This design was run with modified .lib files in place of the original ASAP7 PDK's. Gate delays, capacitances and power were changed (see the excerpt below), so these are not the results of the original ASAP7. The PDK's .lef, .gds and wire RC files are unchanged.

[src/rtl/mips_cpu_pkg.sv]
// Shared types and decode constants for the multicycle MIPS core.
package mips_cpu_pkg;

  typedef enum logic [2:0] {
    HALT   = 3'd0,
    FETCH  = 3'd1,
    DECODE = 3'd2,
    EXEC1  = 3'd3,
    EXEC2  = 3'd4
  } state_t;

  typedef enum logic [1:0] {
    LONG    = 2'd0,
    SHORT   = 2'd1,
    ILLEGAL = 2'd2
  } iclass_t;

  localparam logic [5:0] OP_RTYPE  = 6'h00;
  localparam logic [5:0] OP_LW     = 6'h23;
  localparam logic [5:0] OP_SW     = 6'h2B;
  localparam logic [5:0] OP_BEQ    = 6'h04;
  localparam logic [5:0] FN_JR     = 6'h08;
  localparam logic [5:0] FN_JALR   = 6'h09;
  localparam logic [5:0] FN_ADD_LO = 6'h20;
  localparam logic [5:0] FN_ADD_HI = 6'h26;

endpackage

[src/rtl/mips_cpu_iclass.sv]
// Instruction class decode: how many execute cycles an instruction needs.
module mips_cpu_iclass
  import mips_cpu_pkg::*;
(
  input  logic [5:0] opcode,
  input  logic [5:0] fncode,
  output iclass_t    iclass
);

  // Classify by opcode, refining R-type by function code
  always_comb begin
    iclass = ILLEGAL;
    case (opcode)
      OP_RTYPE: begin
        if (fncode >= FN_ADD_LO && fncode <= FN_ADD_HI)
          iclass = LONG;
        else if (fncode == FN_JR || fncode == FN_JALR)
          iclass = SHORT;
      end
      OP_LW, OP_SW: iclass = LONG;
      OP_BEQ:       iclass = SHORT;
      default:      iclass = ILLEGAL;
    endcase
  end

endmodule

[src/rtl/mips_cpu_sequencer.sv]
// Multicycle state sequencer: FSM, instruction register, load data register
// and retired-instruction counter.
//
// state  | meaning
// HALT   | stopped by a halting jump or an illegal instruction; reset only exit
// FETCH  | instruction read on the bus; IR loads when the bus is ready
// DECODE | class decode; illegal opcodes halt here
// EXEC1  | first execute cycle; lw data captured into MDR
// EXEC2  | second execute cycle for LONG instructions
module mips_cpu_sequencer
  import mips_cpu_pkg::*;
#(
  parameter logic [31:0] HALT_ADDR = 32'h0000_0000
) (
  input  logic        clk,
  input  logic        reset,
  input  logic        waitrequest,
  input  logic [31:0] readdata,
  input  logic        memread,
  input  logic        memwrite,
  input  logic [31:0] jump_target,
  output logic [2:0]  state,
  output logic [31:0] instr,
  output logic [5:0]  opcode,
  output logic [5:0]  fncode,
  output logic [31:0] mdr,
  output logic        stall,
  output logic        active,
  output logic        error,
  output logic [31:0] retired
);

  state_t  st;
  iclass_t iclass;
  logic    is_jump;
  logic    halt_jump;

  assign state  = st;
  assign opcode = instr[31:26];
  assign fncode = instr[5:0];
  assign stall  = waitrequest & (memread | memwrite);

  assign is_jump   = (opcode == OP_RTYPE) && (fncode == FN_JR || fncode == FN_JALR);
  assign halt_jump = is_jump && (jump_target == HALT_ADDR);

  mips_cpu_iclass u_iclass (
    .opcode (opcode),
    .fncode (fncode),
    .iclass (iclass)
  );

  // Sequencer FSM; every state holds while the current bus access stalls
  always_ff @(posedge clk or posedge reset) begin
    if (reset) begin
      st      <= FETCH;
      instr   <= 32'h0;
      mdr     <= 32'h0;
      active  <= 1'b1;
      error   <= 1'b0;
      retired <= 32'h0;
    end else if (!stall) begin
      case (st)
        FETCH: begin
          instr <= readdata;
          st    <= DECODE;
        end
        DECODE: begin
          if (iclass == ILLEGAL) begin
            st     <= HALT;
            active <= 1'b0;
            error  <= 1'b1;
          end else begin
            st <= EXEC1;
          end
        end
        EXEC1: begin
          if (opcode == OP_LW)
            mdr <= readdata;
          if (iclass == LONG) begin
            st <= EXEC2;
          end else begin
            retired <= retired + 32'd1;
            if (halt_jump) begin
              st     <= HALT;
              active <= 1'b0;
            end else begin
              st <= FETCH;
            end
          end
        end
        EXEC2: begin
          retired <= retired + 32'd1;
          st      <= FETCH;
        end
        default: begin
          st     <= HALT;
          active <= 1'b0;
        end
      endcase
    end
  end

endmodule
[config.mk]
export PLATFORM = asap7
export DESIGN_NAME = mips_cpu_sequencer
export DESIGN_NICKNAME = d
export VERILOG_FILES = /design/src/rtl/mips_cpu_pkg.sv /design/src/rtl/mips_cpu_iclass.sv /design/src/rtl/mips_cpu_sequencer.sv
export SDC_FILE = /design/constraint.sdc
export NUM_CORES = 1
export LEC_CHECK = 0
export BC_NLDM_LIB_FILES = /design/modified/asap7sc7p5t_AO_RVT_FF_nldm_211120.lib /design/modified/asap7sc7p5t_INVBUF_RVT_FF_nldm_220122.lib /design/modified/asap7sc7p5t_OA_RVT_FF_nldm_211120.lib /design/modified/asap7sc7p5t_SIMPLE_RVT_FF_nldm_211120.lib /design/modified/asap7sc7p5t_SEQ_RVT_FF_nldm_220123.lib
export BUFFER_PORTS_ARGS = -buffer_cell BUFx2_ASAP7_75t_R
export CORE_MARGIN = 3
export CORE_UTILIZATION = 50
export CORNER = BC
export DETAILED_ROUTE_END_ITERATION = 16
export PLACE_DENSITY = 0.8
export RECOVER_POWER = 25
export SETUP_SLACK_MARGIN = 15.0
export SYNTH_ARGS = -nofsm -noshare
export SYNTH_HDL_FRONTEND = slang
export SYNTH_SLANG_ARGS = --single-unit
[constraint.sdc]
# times in ps, capacitances in fF
create_clock -name clk -period 500 [get_ports clk]
set_input_delay 75 -clock clk [delete_from_list [all_inputs] [get_ports clk]]
set_output_delay 75 -clock clk [all_outputs]
set_load 0.5 [all_outputs]
[asap7_excerpts/config.mk]
# From asap7/config.mk (excerpt)
# A value set with ?= is a default, which the design's own settings replace.
export DONT_USE_CELLS          = *x1p*_ASAP7* *xp*_ASAP7*
export DONT_USE_CELLS          += SDF* ICG*
export IO_PLACER_H             ?= M4
export IO_PLACER_V             ?= M5
export MIN_ROUTING_LAYER       ?= M2
export MIN_CLK_ROUTING_LAYER   ?= M4
export MAX_ROUTING_LAYER       ?= M7
[asap7_excerpts/tech.lef]
# From asap7/lef/asap7_tech_1x_201209.lef (excerpt)
LAYER M2
  TYPE ROUTING ;
  DIRECTION HORIZONTAL ;
  WIDTH 0.018 ;
  PITCH 0.045 0.036 ;
END M2
LAYER M3
  TYPE ROUTING ;
  DIRECTION VERTICAL ;
  PITCH 0.036 ;
  WIDTH 0.018 ;
END M3
LAYER M4
  TYPE ROUTING ;
  DIRECTION HORIZONTAL ;
  PITCH 0.048 ;
  WIDTH 0.024 ;
END M4
LAYER M5
  TYPE ROUTING ;
  DIRECTION VERTICAL ;
  PITCH 0.048 ;
  WIDTH 0.024 ;
END M5
LAYER M6
  TYPE ROUTING ;
  DIRECTION HORIZONTAL ;
  PITCH 0.064 ;
  WIDTH 0.032 ;
END M6
LAYER M7
  TYPE ROUTING ;
  DIRECTION VERTICAL ;
  PITCH 0.064 ;
  WIDTH 0.032 ;
  TYPE ROUTING ;
  DIRECTION VERTICAL ;
END M7
# From asap7/lef/asap7sc7p5t_28_R_1x_220121a.lef (excerpt)
SITE asap7sc7p5t
  CLASS CORE ;
  SIZE 0.054 BY 0.270 ;
END asap7sc7p5t
[asap7_excerpts/setRC.tcl]
# From asap7/setRC.tcl (excerpt)
# Resistance in kohm and capacitance in fF, per um of wire. Final timing uses extracted values instead.
set_layer_rc -layer M2 -resistance 4.62311E-02 -capacitance 1.84542E-01
set_layer_rc -layer M3 -resistance 3.63251E-02 -capacitance 1.53955E-01
set_layer_rc -layer M4 -resistance 2.03083E-02 -capacitance 1.89434E-01
set_layer_rc -layer M5 -resistance 1.93005E-02 -capacitance 1.71593E-01
set_layer_rc -layer M6 -resistance 1.18619E-02 -capacitance 1.76146E-01
set_layer_rc -layer M7 -resistance 1.25311E-02 -capacitance 1.47030E-01
set_wire_rc -signal -resistance 3.23151E-02 -capacitance 1.73323E-01
set_wire_rc -clock -resistance 5.13971E-02 -capacitance 1.44549E-01
[asap7_excerpts/modified/cells.lib]
/* modified .lib (not the original values) */
/* Excerpt of the modified library that the flow read. It holds, for a selection of cell families,
   the type with the most instances after synthesis of run 1. It also covers part of the worst setup
   path after layout of run 1. Delay tables are given for some arcs of that path, cut to the rows
   and columns near its slews and loads. The other tables are samples, cut to their first index
   points. Units and nominal conditions, the same in each file, are given once. Everything else is
   left out. */
/* /design/modified/asap7sc7p5t_AO_RVT_FF_nldm_211120.lib (modified) */
library (asap7sc7p5t_AO_RVT_FF_nldm_211120) {
  delay_model : table_lookup;
  capacitive_load_unit (1,ff);
  leakage_power_unit : "1pW";
  time_unit : "1ps";
  voltage_unit : "1V";
  nom_voltage : 0.77;
  lu_table_template (delay_template_7x7_x1) {
    variable_1 : input_net_transition;
    variable_2 : total_output_net_capacitance;
  }
  cell (AO21x1_ASAP7_75t_R) {
    area : 0.08748;
    leakage_power () {
      value : 63.1516;
    }
    pin (Y) {
      direction : output;
      function : "(A1 * A2) + (B)";
      timing () {
        related_pin : "A1";
        timing_sense : positive_unate;
        timing_type : combinational;
        cell_rise (delay_template_7x7_x1) {
          index_1 ("5, 10, 20");
          index_2 ("0.72, 1.44, 2.88");
          values ( \
            "16.1202, 19.094, 24.4206", \
            "17.268, 20.2467, 25.5662", \
            "19.1684, 22.2016, 27.5777" \
          );
        }
      }
    }
    pin (A1) {
      direction : input;
      capacitance : 0.446406;
    }
    pin (A2) {
      direction : input;
      capacitance : 0.456605;
    }
    pin (B) {
      direction : input;
      capacitance : 0.456813;
    }
  }
}
/* /design/modified/asap7sc7p5t_INVBUF_RVT_FF_nldm_220122.lib (modified) */
library (asap7sc7p5t_INVBUF_RVT_FF_nldm_211120) {
  lu_table_template (delay_template_7x7_x1) {
    variable_1 : input_net_transition;
    variable_2 : total_output_net_capacitance;
  }
  power_lut_template (power_template_7x7_x1) {
    variable_1 : input_transition_time;
    variable_2 : total_output_net_capacitance;
  }
  cell (BUFx2_ASAP7_75t_R) {
    area : 0.0729;
    leakage_power () {
      value : 86.9786;
    }
    pin (Y) {
      direction : output;
      function : "A";
      timing () {
        related_pin : "A";
        timing_sense : positive_unate;
        timing_type : combinational;
        cell_rise (delay_template_7x7_x1) {
          index_1 ("5, 10");
          index_2 ("1.44, 2.88");
          values ( \
            "16.4262, 19.3866", \
            "18.4, 21.3528" \
          );
        }
      }
    }
    pin (A) {
      direction : input;
      capacitance : 0.55396;
    }
  }
  cell (INVx1_ASAP7_75t_R) {
    area : 0.04374;
    leakage_power () {
      value : 38.161;
    }
    pin (Y) {
      direction : output;
      function : "!A";
      timing () {
        related_pin : "A";
        timing_sense : negative_unate;
        timing_type : combinational;
        cell_rise (delay_template_7x7_x1) {
          index_1 ("5, 10");
          index_2 ("0.72, 1.44");
          values ( \
            "4.37585, 6.03971", \
            "5.62111, 7.45655" \
          );
        }
      }
      internal_power () {
        related_pin : "A";
        rise_power (power_template_7x7_x1) {
          index_1 ("5, 10");
          index_2 ("0.72, 1.44, 2.88");
          values ( \
            "0.140503, 0.144705, 0.148153", \
            "0.13528, 0.137809, 0.140369" \
          );
        }
      }
    }
    pin (A) {
      direction : input;
      capacitance : 0.683716;
    }
  }
}
/* /design/modified/asap7sc7p5t_OA_RVT_FF_nldm_211120.lib (modified) */
library (asap7sc7p5t_OA_RVT_FF_nldm_211120) {
  lu_table_template (delay_template_7x7_x1) {
    variable_1 : input_net_transition;
    variable_2 : total_output_net_capacitance;
  }
  power_lut_template (power_template_7x7_x1) {
    variable_1 : input_transition_time;
    variable_2 : total_output_net_capacitance;
  }
  cell (OA21x2_ASAP7_75t_R) {
    area : 0.10206;
    leakage_power () {
      value : 134.968;
    }
    pin (Y) {
      direction : output;
      function : "(A1 * B) + (A2 * B)";
      timing () {
        related_pin : "A1";
        timing_sense : positive_unate;
        timing_type : combinational;
        cell_rise (delay_template_7x7_x1) {
          index_1 ("5, 10");
          index_2 ("1.44, 2.88, 5.76");
          values ( \
            "18.6205, 21.6333, 26.7939", \
            "20.3604, 23.3739, 28.5305" \
          );
        }
      }
      internal_power () {
        related_pin : "B";
        when : "(!A1 * A2)";
        rise_power (power_template_7x7_x1) {
          index_1 ("5, 10, 20");
          index_2 ("1.44, 2.88, 5.76");
          values ( \
            "0.196779, 0.205885, 0.216033", \
            "0.191432, 0.199934, 0.210621", \
            "0.187122, 0.193206, 0.196953" \
          );
        }
      }
    }
    pin (A1) {
      direction : input;
      capacitance : 0.550338;
    }
    pin (A2) {
      direction : input;
      capacitance : 0.577156;
    }
    pin (B) {
      direction : input;
      capacitance : 0.566326;
    }
  }
}
/* /design/modified/asap7sc7p5t_SIMPLE_RVT_FF_nldm_211120.lib (modified) */
library (asap7sc7p5t_SIMPLE_RVT_FF_nldm_250407) {
  lu_table_template (delay_template_7x7) {
    variable_1 : input_net_transition;
    variable_2 : total_output_net_capacitance;
  }
  cell (AND4x1_ASAP7_75t_R) {
    area : 0.10206;
    cell_leakage_power : 69.3679;
    leakage_power () {
      value : 69.3679;
    }
    pin (Y) {
      direction : output;
      function : "(A * B * C * D)";
      timing () {
        related_pin : "A";
        timing_sense : positive_unate;
        timing_type : combinational;
        cell_rise (delay_template_7x7) {
          index_1 ("5, 10");
          index_2 ("0.72, 1.44");
          values ( \
            "23.6025, 27.1803", \
            "25.038, 28.6141" \
          );
        }
      }
    }
    pin (A) {
      direction : input;
      capacitance : 0.460313;
    }
    pin (B) {
      direction : input;
      capacitance : 0.429701;
    }
    pin (C) {
      direction : input;
      capacitance : 0.428478;
    }
    pin (D) {
      direction : input;
      capacitance : 0.441039;
    }
  }
  cell (NAND2x1_ASAP7_75t_R) {
    area : 0.08748;
    cell_leakage_power : 121.948;
    leakage_power () {
      value : 121.948;
    }
    pin (Y) {
      direction : output;
      function : "(!A) + (!B)";
      timing () {
        related_pin : "A";
        timing_sense : negative_unate;
        timing_type : combinational;
        cell_rise (delay_template_7x7) {
          index_1 ("5, 10");
          index_2 ("0.72, 1.44");
          values ( \
            "11.5549, 14.5382", \
            "13.997, 16.9982" \
          );
        }
      }
    }
    pin (A) {
      direction : input;
      capacitance : 0.863184;
    }
    pin (B) {
      direction : input;
      capacitance : 0.86444;
    }
  }
  cell (NOR2x1_ASAP7_75t_R) {
    area : 0.08748;
    cell_leakage_power : 39.4507;
    leakage_power () {
      value : 39.4507;
    }
    pin (Y) {
      direction : output;
      function : "(!A * !B)";
      timing () {
        related_pin : "A";
        timing_sense : negative_unate;
        timing_type : combinational;
        cell_rise (delay_template_7x7) {
          index_1 ("5, 10, 20");
          index_2 ("0.72, 1.44");
          values ( \
            "9.33562, 11.9348", \
            "11.0125, 13.6947", \
            "13.1729, 16.3707" \
          );
        }
      }
    }
    pin (A) {
      direction : input;
      capacitance : 0.762608;
    }
    pin (B) {
      direction : input;
      capacitance : 0.772933;
    }
  }
  cell (OR3x2_ASAP7_75t_R) {
    area : 0.10206;
    pin (Y) {
      direction : output;
      function : "(A) + (B) + (C)";
      timing () {
        related_pin : "A";
        timing_sense : positive_unate;
        timing_type : combinational;
        cell_fall (delay_template_7x7) {
          index_1 ("20, 40");
          index_2 ("2.88, 5.76");
          values ( \
            "42.7854, 49.5847", \
            "50.7542, 57.5749" \
          );
        }
      }
    }
    pin (A) {
      direction : input;
      capacitance : 0.54984;
    }
    pin (B) {
      direction : input;
      capacitance : 0.515033;
    }
    pin (C) {
      direction : input;
      capacitance : 0.540463;
    }
  }
  cell (OR4x1_ASAP7_75t_R) {
    area : 0.10206;
    cell_leakage_power : 59.4124;
    leakage_power () {
      value : 59.4124;
    }
    pin (Y) {
      direction : output;
      function : "(A) + (B) + (C) + (D)";
    }
    pin (A) {
      direction : input;
      capacitance : 0.551821;
    }
    pin (B) {
      direction : input;
      capacitance : 0.515462;
    }
    pin (C) {
      direction : input;
      capacitance : 0.514361;
    }
    pin (D) {
      direction : input;
      capacitance : 0.529572;
    }
  }
  cell (OR5x1_ASAP7_75t_R) {
    area : 0.11664;
    pin (Y) {
      direction : output;
      function : "(A) + (B) + (C) + (D) + (E)";
      timing () {
        related_pin : "B";
        timing_sense : positive_unate;
        timing_type : combinational;
        cell_fall (delay_template_7x7) {
          index_1 ("40, 80");
          index_2 ("0.72, 1.44, 2.88");
          values ( \
            "49.966, 54.5977, 62.0592", \
            "58.9552, 63.6674, 71.3372" \
          );
        }
      }
      timing () {
        related_pin : "E";
        timing_sense : positive_unate;
        timing_type : combinational;
        cell_fall (delay_template_7x7) {
          index_1 ("20, 40");
          index_2 ("0.72, 1.44, 2.88");
          values ( \
            "48.6696, 53.2339, 60.6576", \
            "52.0934, 56.6791, 64.1104" \
          );
        }
      }
    }
    pin (A) {
      direction : input;
      capacitance : 0.476566;
    }
    pin (B) {
      direction : input;
      capacitance : 0.438882;
    }
    pin (C) {
      direction : input;
      capacitance : 0.437198;
    }
    pin (D) {
      direction : input;
      capacitance : 0.437539;
    }
    pin (E) {
      direction : input;
      capacitance : 0.471785;
    }
  }
  cell (TIEHIx1_ASAP7_75t_R) {
    area : 0.04374;
    cell_leakage_power : 1.01187;
    leakage_power () {
      value : 1.01187;
    }
    pin (H) {
      direction : output;
      function : "1";
    }
  }
  cell (XNOR2x1_ASAP7_75t_R) {
    area : 0.17496;
    pin (Y) {
      direction : output;
      function : "(A * B) + (!A * !B)";
      timing () {
        related_pin : "B";
        timing_sense : non_unate;
        timing_type : combinational;
        cell_rise (delay_template_7x7) {
          index_1 ("20, 40");
          index_2 ("0.72, 1.44");
          values ( \
            "9.64408, 11.7152", \
            "12.0953, 14.5762" \
          );
        }
      }
    }
    pin (A) {
      direction : input;
      capacitance : 1.59716;
    }
    pin (B) {
      direction : input;
      capacitance : 1.61428;
    }
  }
  cell (XNOR2x2_ASAP7_75t_R) {
    area : 0.16038;
    cell_leakage_power : 140.472;
    leakage_power () {
      value : 140.472;
    }
    pin (Y) {
      direction : output;
      function : "(A * B) + (!A * !B)";
    }
    pin (A) {
      direction : input;
      capacitance : 1.02813;
    }
    pin (B) {
      direction : input;
      capacitance : 0.963623;
    }
  }
}
/* /design/modified/asap7sc7p5t_SEQ_RVT_FF_nldm_220123.lib (modified) */
library (asap7sc7p5t_SEQ_RVT_FF_nldm_220123) {
  lu_table_template (delay_template_7x7) {
    variable_1 : input_net_transition;
    variable_2 : total_output_net_capacitance;
  }
  power_lut_template (passive_power_template_7x1) {
    variable_1 : input_transition_time;
  }
  cell (DFFASRHQNx1_ASAP7_75t_R) {
    area : 0.37908;
    leakage_power () {
      value : 144.91;
    }
    pin (QN) {
      direction : output;
      function : "IQN";
      timing () {
        related_pin : "CLK";
        timing_sense : non_unate;
        timing_type : rising_edge;
        cell_fall (delay_template_7x7) {
          index_1 ("10, 20, 40");
          index_2 ("2.88, 5.76, 11.52");
          values ( \
            "54.5728, 65.4551, 83.0099", \
            "57.742, 68.6249, 86.1766", \
            "62.4175, 73.3092, 90.8717" \
          );
        }
      }
    }
    pin (CLK) {
      direction : input;
      capacitance : 0.352206;
      internal_power () {
        when : "(!D * !RESETN * !SETN * !QN)";
        rise_power (passive_power_template_7x1) {
          index_1 ("5, 10, 20");
          values ( \
            "0.4014, 0.395592, 0.389966" \
          );
        }
      }
    }
    pin (D) {
      direction : input;
      capacitance : 0.4364;
    }
    pin (RESETN) {
      direction : input;
      capacitance : 0.562036;
    }
    pin (SETN) {
      direction : input;
      capacitance : 0.815122;
    }
    ff (IQN,IQNN) {
      clear : "!SETN";
      clocked_on : "CLK";
      next_state : "!D";
      preset : "!RESETN";
    }
  }
}
Results with the modified .lib:
### Use of the excerpt's cells after synthesis of run 1

Cells by type:

| cell type | count | area of all instances (um2) |
|---|---|---|
| INVx1 | 106 | 4.636 |
| DFFASRHQNx1 | 101 | 38.287 |
| OA21x2 | 73 | 7.450 |
| AO21x1 | 35 | 3.062 |
| NAND2x1 | 35 | 3.062 |
| BUFx2 | 31 | 2.260 |
| XNOR2x2 | 25 | 4.010 |
| OR4x1 | 17 | 1.735 |
| OR5x1 | 14 | 1.633 |
| NOR2x1 | 9 | 0.787 |
| AND4x1 | 4 | 0.408 |
| XNOR2x1 | 3 | 0.525 |
| OR3x2 | 1 | 0.102 |
| TIEHIx1 | 1 | 0.044 |
| types not in the excerpt (15) | 47 | 4.870 |
| total | 502 | 72.871 |

### Slew, load and delay along the final worst setup path of run 1

Loads are pin plus wire capacitance. Wire resistance can move a delay away from a plain table lookup.

| launch | value |
|---|---|
| kind | register to register |
| clock arrival at the launching flip-flop | 60.3 ps |

Arcs:

| cell type | timing arc | transitions | wire delay to the input (ps) | input transition (ps) | output load (fF) | cell delay (ps) | output arrival (ps) |
|---|---|---|---|---|---|---|---|
| DFFASRHQNx1 | CLK -> QN | rise -> fall | 0.0 | 20.2 | 4.42 | 63.4 | 123.7 |
| OR5x1 | B -> Y | fall -> fall | 0.3 | 40.7 | 2.56 | 60.4 | 184.5 |
| OR5x2 | E -> Y | fall -> fall | 0.2 | 31.5 | 4.52 | 70.9 | 255.6 |
| OR3x2 | A -> Y | fall -> fall | 0.4 | 33.6 | 4.77 | 52.3 | 308.3 |
| OR5x1 | D -> Y | fall -> fall | 1.0 | 29.0 | 2.70 | 61.2 | 370.4 |
| OR5x1 | E -> Y | fall -> fall | 0.3 | 32.5 | 1.74 | 56.9 | 427.5 |
| XNOR2x1 | B -> Y | fall -> rise | 0.1 | 24.9 | 0.54 | 9.7 | 437.4 |

| end of the path | value |
|---|---|
| data arrival time | 437.4 ps |
| required time | 547.3 ps |
| path slack | 109.9 ps |

Results with the modified .lib:
==> results of run 1 <==
==> stage by stage <==
| stage | power [W] | utilization | hold slack (ps) |
|---|---|---|---|
| 3_3_place_gp | 0.000888 | 0.651 | 43.0 |
| 5_1_grt | 0.00107 | 0.662 | 26.0 |
| 4_1_cts | 0.00104 | 0.662 | 28.1 |
| 3_5_place_dp | 0.000895 | 0.651 | 43.5 |
| 2_1_floorplan | 0.000744 | - | 41.8 |
| 6_report | 0.00103 | 0.662 | 29.5 |
==> registers in the layout (all words and copies together), names as in the netlist <==
| signal | cells |
|---|---|
| error | 1 |
| state | 3 |
| mdr | 32 |
| active | 1 |
| retired | 32 |
| instr | 32 |
==> synth_stat cells (all sizes together) <==
library cell	instances	area (um2)
NAND2	35	3.06
XNOR2	28	4.53
OA21	73	7.45
OR5	15	1.76
OA211	4	0.467
AO21	35	3.06
OAI22	1	0.146
INV	106	4.64
AND5	2	0.233
TIEHI	1	0.0437
BUF	32	2.35
OA22	2	0.292
OR4	20	2.08
OR3	20	1.85
OR2	6	0.554
DFFASRHQN	101	38.3
AND3	1	0.0875
AND4	4	0.408
AO22	1	0.131
OAI21	4	0.467
AND2	2	0.175
NOR2	9	0.787
==> critical path: cells and delay by family (launching register included) <==
| family | cells | cell delay [ps] |
|---|---|---|
| flops | 1 | 63 |
| xor+xnor | 1 | 10 |
| simple gates | 5 | 302 |
==> worst paths after layout <==
path / end / depth (start not counted)
setup / recovery: retired[31]$_DFFE_PP0P_ / 6
hold / removal: mdr[20]$_DFFE_PP0P_ / 2
setup reg to reg: retired[31]$_DFFE_PP0P_ / 6
hold reg to reg: retired[31]$_DFFE_PP0P_ / 2
max in group asynchronous: state[0]$_DFFE_PP1N_ / 2
min in group asynchronous: retired[29]$_DFFE_PP0P_ / 2
==> per-layer routing <==
layer	routed length, um	global-route usage	vias to the layer above
M7	0	0	-
M6	0	0	0
M5	171	0.0399	0
M4	329	0.0516	125
M3	884	0.135	422
M2	566	0.127	2829
M1	-	-	2041
==> power groups by stage <==
stage                     clock [W]  sequential, W  combinational, W
final                      0.000155       0.000498          0.000380
after global routing       0.000165       0.000504          0.000405
after CTS                  0.000157       0.000497          0.000389
after detailed placement          0       0.000508          0.000387
after global placement            0       0.000505          0.000383
after floorplan                   0       0.000501          0.000243
==> area by class of cell <==
type | count | area share
clock buffer | 13 | 0.0145
clock inverter | 3 | 0.00173
inverter | 106 | 0.0501
multi-input combinational | 262 | 0.298
sequential | 101 | 0.414
tap | 86 | 0.0271
tie | 101 | 0.0478
timing repair buffer | 185 | 0.147
==> cells by family (layout without fill, tap and decap cells) <==
| logic type | after synthesis | after routing |
|---|---|---|
| buf+inv | 138 | 307 |
| flops | 101 | 101 |
| compound gates | 120 | 120 |
| other cells | 1 | 101 |
| simple gates | 114 | 114 |
| xor+xnor | 28 | 28 |
==> flow_summary.yaml, run 1 <==
sta:
  drv_slew: 102
  rsz0062_at_grt: "no"
  skew_ps: 4.02
  tns_ps: 0
  setup_viol: 0
  relSlewSlack: -0.293
  tightestPinTransition_ps: 414
  post-route-period-util: 0.780
  worst_slack_ps: 110
  hold_viol_final: 0
  max_freq_mhz: 2560
  period_needed_ps: 390
cts:
  cts.reportedPaths.clkPinSlew_ps: 22
  cts_root_buffer: "BUFx4"
  htree_levels: 3
  hold_buffers: 0
  cts_resized: 0
  insertion_delay_ps: 62
  cts_buffers: 9
  cts_max_path_buffers: 2
  postCtsSetupBuffers: 0
  tritoncts: "built"
  cts.sinks: 101
yosys:
  yosysSeqAreaShare: 0.525
  yosysWarnings: 1
  synthCells: 502
  yosys_register_bits: 101
  synth-xor-area-share: 0.0622
  postSynthAreaPerCell_um2: 0.145
  synth_compound_gate_area_share: 0.165
  synth-simple-area-share: 0.151
  synth_cell_types: 29
  synthAdderAreaFrac: 0
  synth_comb_area_leader: "compound AO/OA/AOI/OAI gates"
  netlist_area_um2: 72.9
placed_design:
  place_ws_ps: 114
  post-place-cells: 841
  io_buffers: 182
  gp_congestion: 0.571
  place_area_um2: 91.0
  dp_hpwl_um: 1570
setup_path:
  endpoint_kind: "register"
  arrival_ps: 437
  critical_path_class: "reg2reg"
  cpPeakStageDelay_ps: 71
  critPathLaunch: "retired[1]$_DFFE_PP0P_"
  cp_slowest_cell: "OR5x2"
  reg2reg_from: "retired[1]$_DFFE_PP0P_"
  crit_fanout: 7
  path_cells: "OR5x1 > OR5x2 > OR3x2 > OR5x1 > OR5x1 > XNOR2x1"
  cp.required_ps: 547
  regToRegSetupSlack_ps: 110
  cp_common_cell: "OR5x1"
  startpoint_type: "register"
global_routing:
  grt_max_degree: 102
  grtUsageTotal: 0.0713
  grt_overflow: 0
  grt_pass1_vias: 5239
  grt_pass1_wl_um: 2910
power_and_ir_drop:
  netSwitchingFraction: 0.261
  powerDensity_mw_per_mm2: 11200
  p_clk_frac: 0.150
  p_seq_frac: 0.482
  p_int_w: 0.000764
  power.switching_w: 0.000269
  p_leak_nw: 44.2
  combPwrFrac: 0.368
  ir_drop_mv: 4.17
final_layout:
  final_cell_count_no_fill: 857
  area.sequential_um2: 38.3
  fill_cells: 748
  antennaDiodeCount: 0
  finish.instance_area_um2: 92.5
  area_growth_pct: 27.0
  multiInputGateArea_um2: 27.6
  nets: 835
  final_common_cell: "BUFx2"
  layout_common_cells: "183 x BUFx2, 108 x INVx1, 101 x DFFASRHQNx1, 101 x TIEHIx1, 73 x OA21x2"
  drive_gt1_frac: 0.414
min_path:
  hp-class: "in2reg"
  hp-start: "readdata[20]"
drt:
  avgViaCountPerCell: 6.32
  vias: 5417
  avgRoutedWirePerCell_um: 2.28
  ant_nets: 0
  drt_iter0_markers: 125
  drt-total-wl_um: 1950
  dr.pass1.iters: 4
  post-route-drc-count: 0
flow_run:
  maxCapViolations: 1
floorplanning:
  dieArea_um2: 327
  die_x_um: 18.1
  die_h_um: 18.1
  initial_core_util: 0.521
  ioPinCount: 183
  core_um2: 140
  placementRows: 43
status:
  status: "finished, violations left"
  violations: "capacitance limit, slew limit"
Power figures use the tool's default switching activity.
==> run 2: changes to the inputs <==
--- a/config.mk
+++ b/config.mk
@@ -5,13 +5,14 @@
 export SDC_FILE = /design/constraint.sdc
 export NUM_CORES = 1
 export LEC_CHECK = 0
+export ABC_AREA = 1
 export BC_NLDM_LIB_FILES = /design/modified/asap7sc7p5t_AO_RVT_FF_nldm_211120.lib /design/modified/asap7sc7p5t_INVBUF_RVT_FF_nldm_220122.lib /design/modified/asap7sc7p5t_OA_RVT_FF_nldm_211120.lib /design/modified/asap7sc7p5t_SIMPLE_RVT_FF_nldm_211120.lib /design/modified/asap7sc7p5t_SEQ_RVT_FF_nldm_220123.lib
 export BUFFER_PORTS_ARGS = -buffer_cell BUFx2_ASAP7_75t_R
 export CORE_MARGIN = 3
 export CORE_UTILIZATION = 50
 export CORNER = BC
 export DETAILED_ROUTE_END_ITERATION = 16
-export PLACE_DENSITY = 0.8
+export PLACE_DENSITY = 0.78
 export RECOVER_POWER = 25
 export SETUP_SLACK_MARGIN = 15.0
 export SYNTH_ARGS = -nofsm -noshare
==> constraint.sdc (replaced) <==
# times in ps, capacitances in fF
create_clock -name clk -period 400 [get_ports clk]
set_input_delay 60 -clock clk [delete_from_list [all_inputs] [get_ports clk]]
set_output_delay 60 -clock clk [all_outputs]
set_load 0.5 [all_outputs]
Results with the modified .lib:
==> run 2 against run 1 <==
Net effect:
- first-iteration DRC count grew 9.6%
- flip-flop and latch count unchanged
- critical path depth is 3 higher
- worst hold slack got worse by 4.4 ps
- area after synthesis increased by 19%
- synthesized cell count is 28% higher
- highest routed layer unchanged
- the run still ends with capacitance limit, slew limit unresolved
- clock-buffer cell count decreased by 3
- critical endpoint is now retired[10]$_DFFE_PP0P_
- global-route usage shrank 0.50 points
==> flow_summary.yaml, run 2 <==
drt:
  avgViaCountPerCell: 5.87
  drt-total-wl_um: 2010
  drt_iter0_markers: 137
  ant_nets: 0
  post-route-drc-count: 0
  dr.pass1.iters: 4
  vias: 5919
  avgRoutedWirePerCell_um: 1.99
min_path:
  hp-class: "in2reg"
floorplanning:
  initial_core_util: 0.521
  die_h_um: 19.2
  core_um2: 167
  dieArea_um2: 367
  die_x_um: 19.2
  ioPinCount: 183
  placementRows: 47
cts:
  htree_levels: 3
  insertion_delay_ps: 63
  postCtsSetupBuffers: 0
  cts.reportedPaths.clkPinSlew_ps: 25
  cts_resized: 0
  tritoncts: "built"
  hold_buffers: 0
  cts_root_buffer: "BUFx4"
  cts_buffers: 9
  cts.sinks: 101
  cts_max_path_buffers: 2
status:
  status: "finished, violations left"
  violations: "capacitance limit, slew limit"
sta:
  period_needed_ps: 321
  tns_ps: 0
  hold_viol_final: 0
  drv_slew: 30
  skew_ps: 4.69
  relSlewSlack: -0.00895
  max_freq_mhz: 3110
  tightestPinTransition_ps: 323
  worst_slack_ps: 78.9
  setup_viol: 0
  rsz0062_at_grt: "no"
  post-route-period-util: 0.803
yosys:
  yosysSeqAreaShare: 0.442
  netlist_area_um2: 86.7
  synth_commonest_cells: "148 x INVx1, 111 x NOR2x1, 101 x DFFASRHQNx1"
  synth_cell_types: 30
  netlist_top_cells_area: "DFFASRHQNx1 44%, NOR2x1 11%, INVx1 7.5%"
  yosys_register_bits: 101
  synthArstFlopShare: 1.00
  postSynthAreaPerCell_um2: 0.135
  yosysWarnings: 1
  post-synth-top-count-cell: "INVx1"
  synth_top_area_frac: 0.442
  synth_flop_cell: "DFFASRHQNx1"
  yosysTopAreaCell: "DFFASRHQNx1"
  synthCells: 641
power_and_ir_drop:
  ir_drop_mv: 3.45
  power.total_w: 0.00153
  p_leak_nw: 52.6
  powerDensity_mw_per_mm2: 14400
setup_path:
  arrival_ps: 370
  crit_fanout: 22
  path_buf_inv: 1
  cpPeakStageDelay_ps: 64
  startpoint_type: "register"
  endpoint_kind: "register"
  cp.required_ps: 449
  critical_path_class: "reg2reg"
  path_delay_family: "simple AND/OR/NAND/NOR gates"
  cp_slowest_cell: "DFFASRHQNx1"
  path_cells: "NAND2x2 > NOR2x2 > NAND2x2 > AOI21x1 > AOI21x1 > AOI21x1 > BUFx6f > NAND2x1 > XOR2x2"
  cp_common_cell: "AOI21x1"
placed_design:
  dp_hpwl_um: 1690
  place_ws_ps: 89.8
  io_buffers: 182
  post-place-cells: 993
  gp_congestion: 0.575
final_layout:
  reg_top3: "instr: 32 flops, mdr: 32 flops, retired: 32 flops"
  nets: 979
  fill_cells: 983
  area_growth_pct: 22.8
  final_common_cell: "BUFx2"
  antennaDiodeCount: 0
  layout_common_cells: "183 x BUFx2, 148 x INVx1, 111 x NOR2x1"
  final_cell_count_no_fill: 1009
  drive_gt1_frac: 0.333
flow_run:
  maxCapViolations: 1
global_routing:
  grt_pass1_vias: 5767
  grtUsageTotal: 0.0664
  grt_max_degree: 80
  grt_overflow: 0
  grt_pass1_wl_um: 3060
run 2: cell types whose count changed after synthesis, moves of 13 or more:
cell	previous run	this run
INVx1	106	148
NAND2x2	0	28
OR3x1	17	0
XOR2x2	0	13
XOR2x1	0	18
OR4x1	17	3
XNOR2x2	25	0
OA21x2	73	1
OR5x1	14	0
AND3x1	1	18
AO21x2	0	28
NOR2x1	9	111
NAND2x1	35	22
run 2: logic make-up (layout without fill, tap and decap cells):
| family | after synthesis | count (layout) | synth area share |
|---|---|---|---|
| other | 1 | 101 | 0.000505 |
| buffers and inverters | 189 | 363 | 0.116 |
| DFF | 101 | 101 | 0.442 |
| xor gates and xnor gates | 31 | 31 | 0.0604 |
| and+or+nand+nor | 225 | 225 | 0.273 |
| AOI/OAI and AO/OA | 94 | 94 | 0.108 |
run 2: worst paths after layout:
check	start	endpoint	slack, ps	depth (start not counted)
setup / recovery	instr[31]$_DFFE_PP0P_	retired[10]$_DFFE_PP0P_	79	9
hold / removal	readdata[15]	instr[15]$_DFFE_PP0P_	25	4
setup reg to reg	instr[31]$_DFFE_PP0P_	retired[10]$_DFFE_PP0P_	79	9
hold reg to reg	active$_DFFE_PP1P_	active$_DFFE_PP1P_	42	1
max in group asynchronous	reset	retired[29]$_DFFE_PP0P_	206	3
min in group asynchronous	reset	mdr[3]$_DFFE_PP0P_	64	2
run 2: where the power goes:
group | total (W) | switching [W] | internal [W] | leakage [nW]
clock | 0.000192 | 0.000109 | 0.0000831 | 1.17
combinational | 0.000664 | 0.000320 | 0.000344 | 42.5
sequential | 0.000673 | 0.0000907 | 0.000582 | 8.96
run 2: worst register-to-register path: cells and delay by family, from the launching register on:
kind | cells | stage delay [ps]
and+or+nand+nor | 4 | 104
xor gates and xnor gates | 1 | 26
AOI/OAI and AO/OA | 3 | 69
buffers and inverters | 1 | 45
DFF | 1 | 64
run 2: per-stage QoR:
step	hold slack [ps]	area (um2)	util
global route	20.8	106	0.639
CTS	24.1	106	0.639
finish	25.1	106	0.639
floorplan	40.1	91.1	-
detailed placement	41.9	105	0.630
global placement	41.8	105	0.630
run 2: area by class of cell:
cell class | instances | area, um2 | share of cell area
tie | 101 | 4.42 | 0.0415
inverter | 158 | 7.09 | 0.0666
clock inverter | 6 | 0.481 | 0.00452
tap | 94 | 2.74 | 0.0258
timing repair buffer | 189 | 14.1 | 0.132
multi-input combinational | 350 | 38.3 | 0.360
clock buffer | 10 | 1.04 | 0.00973
sequential | 101 | 38.3 | 0.360
run 2: routing by layer:
metal | vias to the layer above | track usage | routed length (um)
M7 | - | 0 | 0
M5 | 0 | 0.0383 | 187
M1 | 2301 | - | -
M2 | 3137 | 0.127 | 630
M3 | 370 | 0.111 | 822
M6 | 0 | 0 | 0
M4 | 111 | 0.0549 | 369
==> run 3: changes to the inputs <==
--- a/config.mk
+++ b/config.mk
@@ -5,14 +5,14 @@
 export SDC_FILE = /design/constraint.sdc
 export NUM_CORES = 1
 export LEC_CHECK = 0
-export ABC_AREA = 1
+export ABC_AREA = 0
 export BC_NLDM_LIB_FILES = /design/modified/asap7sc7p5t_AO_RVT_FF_nldm_211120.lib /design/modified/asap7sc7p5t_INVBUF_RVT_FF_nldm_220122.lib /design/modified/asap7sc7p5t_OA_RVT_FF_nldm_211120.lib /design/modified/asap7sc7p5t_SIMPLE_RVT_FF_nldm_211120.lib /design/modified/asap7sc7p5t_SEQ_RVT_FF_nldm_220123.lib
 export BUFFER_PORTS_ARGS = -buffer_cell BUFx2_ASAP7_75t_R
 export CORE_MARGIN = 3
 export CORE_UTILIZATION = 50
 export CORNER = BC
 export DETAILED_ROUTE_END_ITERATION = 16
-export PLACE_DENSITY = 0.78
+export PLACE_DENSITY = 0.8
 export RECOVER_POWER = 25
 export SETUP_SLACK_MARGIN = 15.0
 export SYNTH_ARGS = -nofsm -noshare
==> constraint.sdc (replaced) <==
# times in ps, capacitances in fF
create_clock -name clk -period 310 [get_ports clk]
set_input_delay 46.5 -clock clk [delete_from_list [all_inputs] [get_ports clk]]
set_output_delay 46.5 -clock clk [all_outputs]
set_load 0.5 [all_outputs]
Results with the modified .lib:
==> run 3 against run 2 <==
Net effect:
- the run ends with setup timing unresolved
- global-route usage grew 0.64 points
- critical path type unchanged
- via count down 2.3%
- non-clock buffer count is 54 higher
==> flow_summary.yaml, run 3 (synthesized netlist as in run 1, its figures left out) <==
drt:
  route.m4.wl_um: 314
  avgRoutedWirePerCell_um: 2.21
  dr.pass1.iters: 4
  drt-total-wl_um: 2020
  dr_wl_m3_um: 932
  drt_iter0_markers: 128
  avgViaCountPerCell: 6.32
  vias: 5783
  post-route-drc-count: 0
  ant_nets: 0
  wl_m2_um: 577
cts:
  cts_buffers: 9
  cts.reportedPaths.clkPinSlew_ps: 26
  tritoncts: "built"
  cts_max_path_buffers: 2
  cts_root_buffer: "BUFx4"
  cts.sinks: 101
  htree_levels: 3
  insertion_delay_ps: 62
sta:
  tns_ps: -83.6
  drv_slew: 0
  max_freq_mhz: 2990
  whs_ps: 15.5
  relSlewSlack: 0.365
  period_needed_ps: 334
  hold_viol_final: 0
  tightestPinTransition_ps: 203
  post-route-period-util: 1.08
  worst_slack_ps: -24.4
  rsz0062_at_grt: "yes"
  setup_viol: 6
  skew_ps: 4.15
final_layout:
  antennaDiodeCount: 0
  finish.instance_area_um2: 97.5
  final_cell_count_no_fill: 915
  layout_common_cells: "216 x BUFx2, 106 x INVx1, 101 x DFFASRHQNx1, 101 x TIEHIx1, 73 x OA21x2"
  area_growth_pct: 33.8
  final_common_cell: "BUFx2"
  reg_top3: "instr: 32 flops, mdr: 32 flops, retired: 32 flops"
  drive_gt1_frac: 0.458
  fin_util: 0.697
  nets: 893
global_routing:
  grt_max_degree: 53
  grt_overflow: 0
  grtUsageTotal: 0.0728
  grt_pass1_vias: 5494
  grt_pass1_wl_um: 2980
power_and_ir_drop:
  p_int_w: 0.00130
  p_seq_frac: 0.447
  ir_drop_mv: 7.06
  combPwrFrac: 0.394
  p_leak_nw: 48.7
  netSwitchingFraction: 0.261
  p_clk_frac: 0.159
  power.switching_w: 0.000458
  powerDensity_mw_per_mm2: 18000
setup_path:
  cpPeakStageDelay_ps: 58
  endpoint_kind: "register"
  arrival_ps: 382
  cp.required_ps: 358
  startpoint_type: "register"
  cp_slowest_cell: "OR5x1"
  path_cells: "OR5x1 > OR5x2 > OR3x2 > OR5x1 > OR5x1 > XNOR2x1"
  crit_fanout: 4
  critical_path_class: "reg2reg"
  cp_common_cell: "OR5x1"
floorplanning:
  die_x_um: 18.1
  core_um2: 140
  ioPinCount: 183
  die_h_um: 18.1
  placementRows: 43
  dieArea_um2: 327
  initial_core_util: 0.521
placed_design:
  post-place-cells: 859
  dp_hpwl_um: 1590
  io_buffers: 182
  place_area_um2: 92.7
  gp_congestion: 0.568
status:
  violations: "setup timing"
  status: "finished, violations left"
flow_run:
  maxCapViolations: 0
min_path:
  hp-class: "in2reg"
==> run 3: power groups by stage <==
stage	Sequential (W)	Combinational, W	Clock [W]
after CTS	0.000785	0.000686	0.000283
after global routing	0.000794	0.000734	0.000296
after global placement	0.000800	0.000665	0
final	0.000786	0.000692	0.000280
after floorplan	0.000808	0.000392	0
after detailed placement	0.000803	0.000671	0
==> run 3: worst paths after layout <==
check	startpoint	to	slack [ps]	cells past startpoint
setup / recovery	retired[3]$_DFFE_PP0P_	retired[31]$_DFFE_PP0P_	-24	6
hold / removal	readdata[13]	mdr[13]$_DFFE_PP0P_	15	3
setup reg to reg	retired[3]$_DFFE_PP0P_	retired[31]$_DFFE_PP0P_	-24	6
hold reg to reg	retired[31]$_DFFE_PP0P_	retired[31]$_DFFE_PP0P_	44	2
max in group asynchronous	reset	instr[23]$_DFFE_PP0P_	139	3
min in group asynchronous	reset	retired[29]$_DFFE_PP0P_	28	2
==> run 3: final cells by class <==
class,instances,area [um2]
fillers,734,42.3
flip-flops and latches,101,38.3
multi-input cells,262,27.6
repair buffers,243,18.3
inverters,106,4.64
tie cells,101,4.42
well taps,86,2.51
clock buffers,12,1.43
clock inverters,4,0.292
==> run 3: worst max-delay path, delay by kind of cell, from the launching register on <==
kind,cells,cell delay (ps)
AND/OR/NAND/NOR,5,260
XOR/XNOR,1,10
flip-flops,1,50
==> run 3: per-stage QoR <==
stage	worst slack, ps	power [W]
2_1_floorplan	-52.6	0.00120
3_3_place_gp	-25.8	0.00146
3_5_place_dp	-28.5	0.00147
4_1_cts	-26.2	0.00175
5_1_grt	-31.4	0.00182
6_report	-24.4	0.00176
==> run 3: what timing repair did <==
action                                  CTS  global route
endpoints found under the setup margin   12            32
pin swaps                                 7            14
setup buffers                             3             6
hold buffers                             22            10
gates resized for setup                   1             3
hold endpoints to repair                 42            20
==> run 3: layer usage <==
metal	track usage	vias to the layer above	share of wire
M7	0	-	0
M6	0	0	0
M5	0.0440	2	0.096
M4	0.0506	145	0.16
M3	0.140	399	0.46
M2	0.126	3081	0.29
M1	-	2156	-
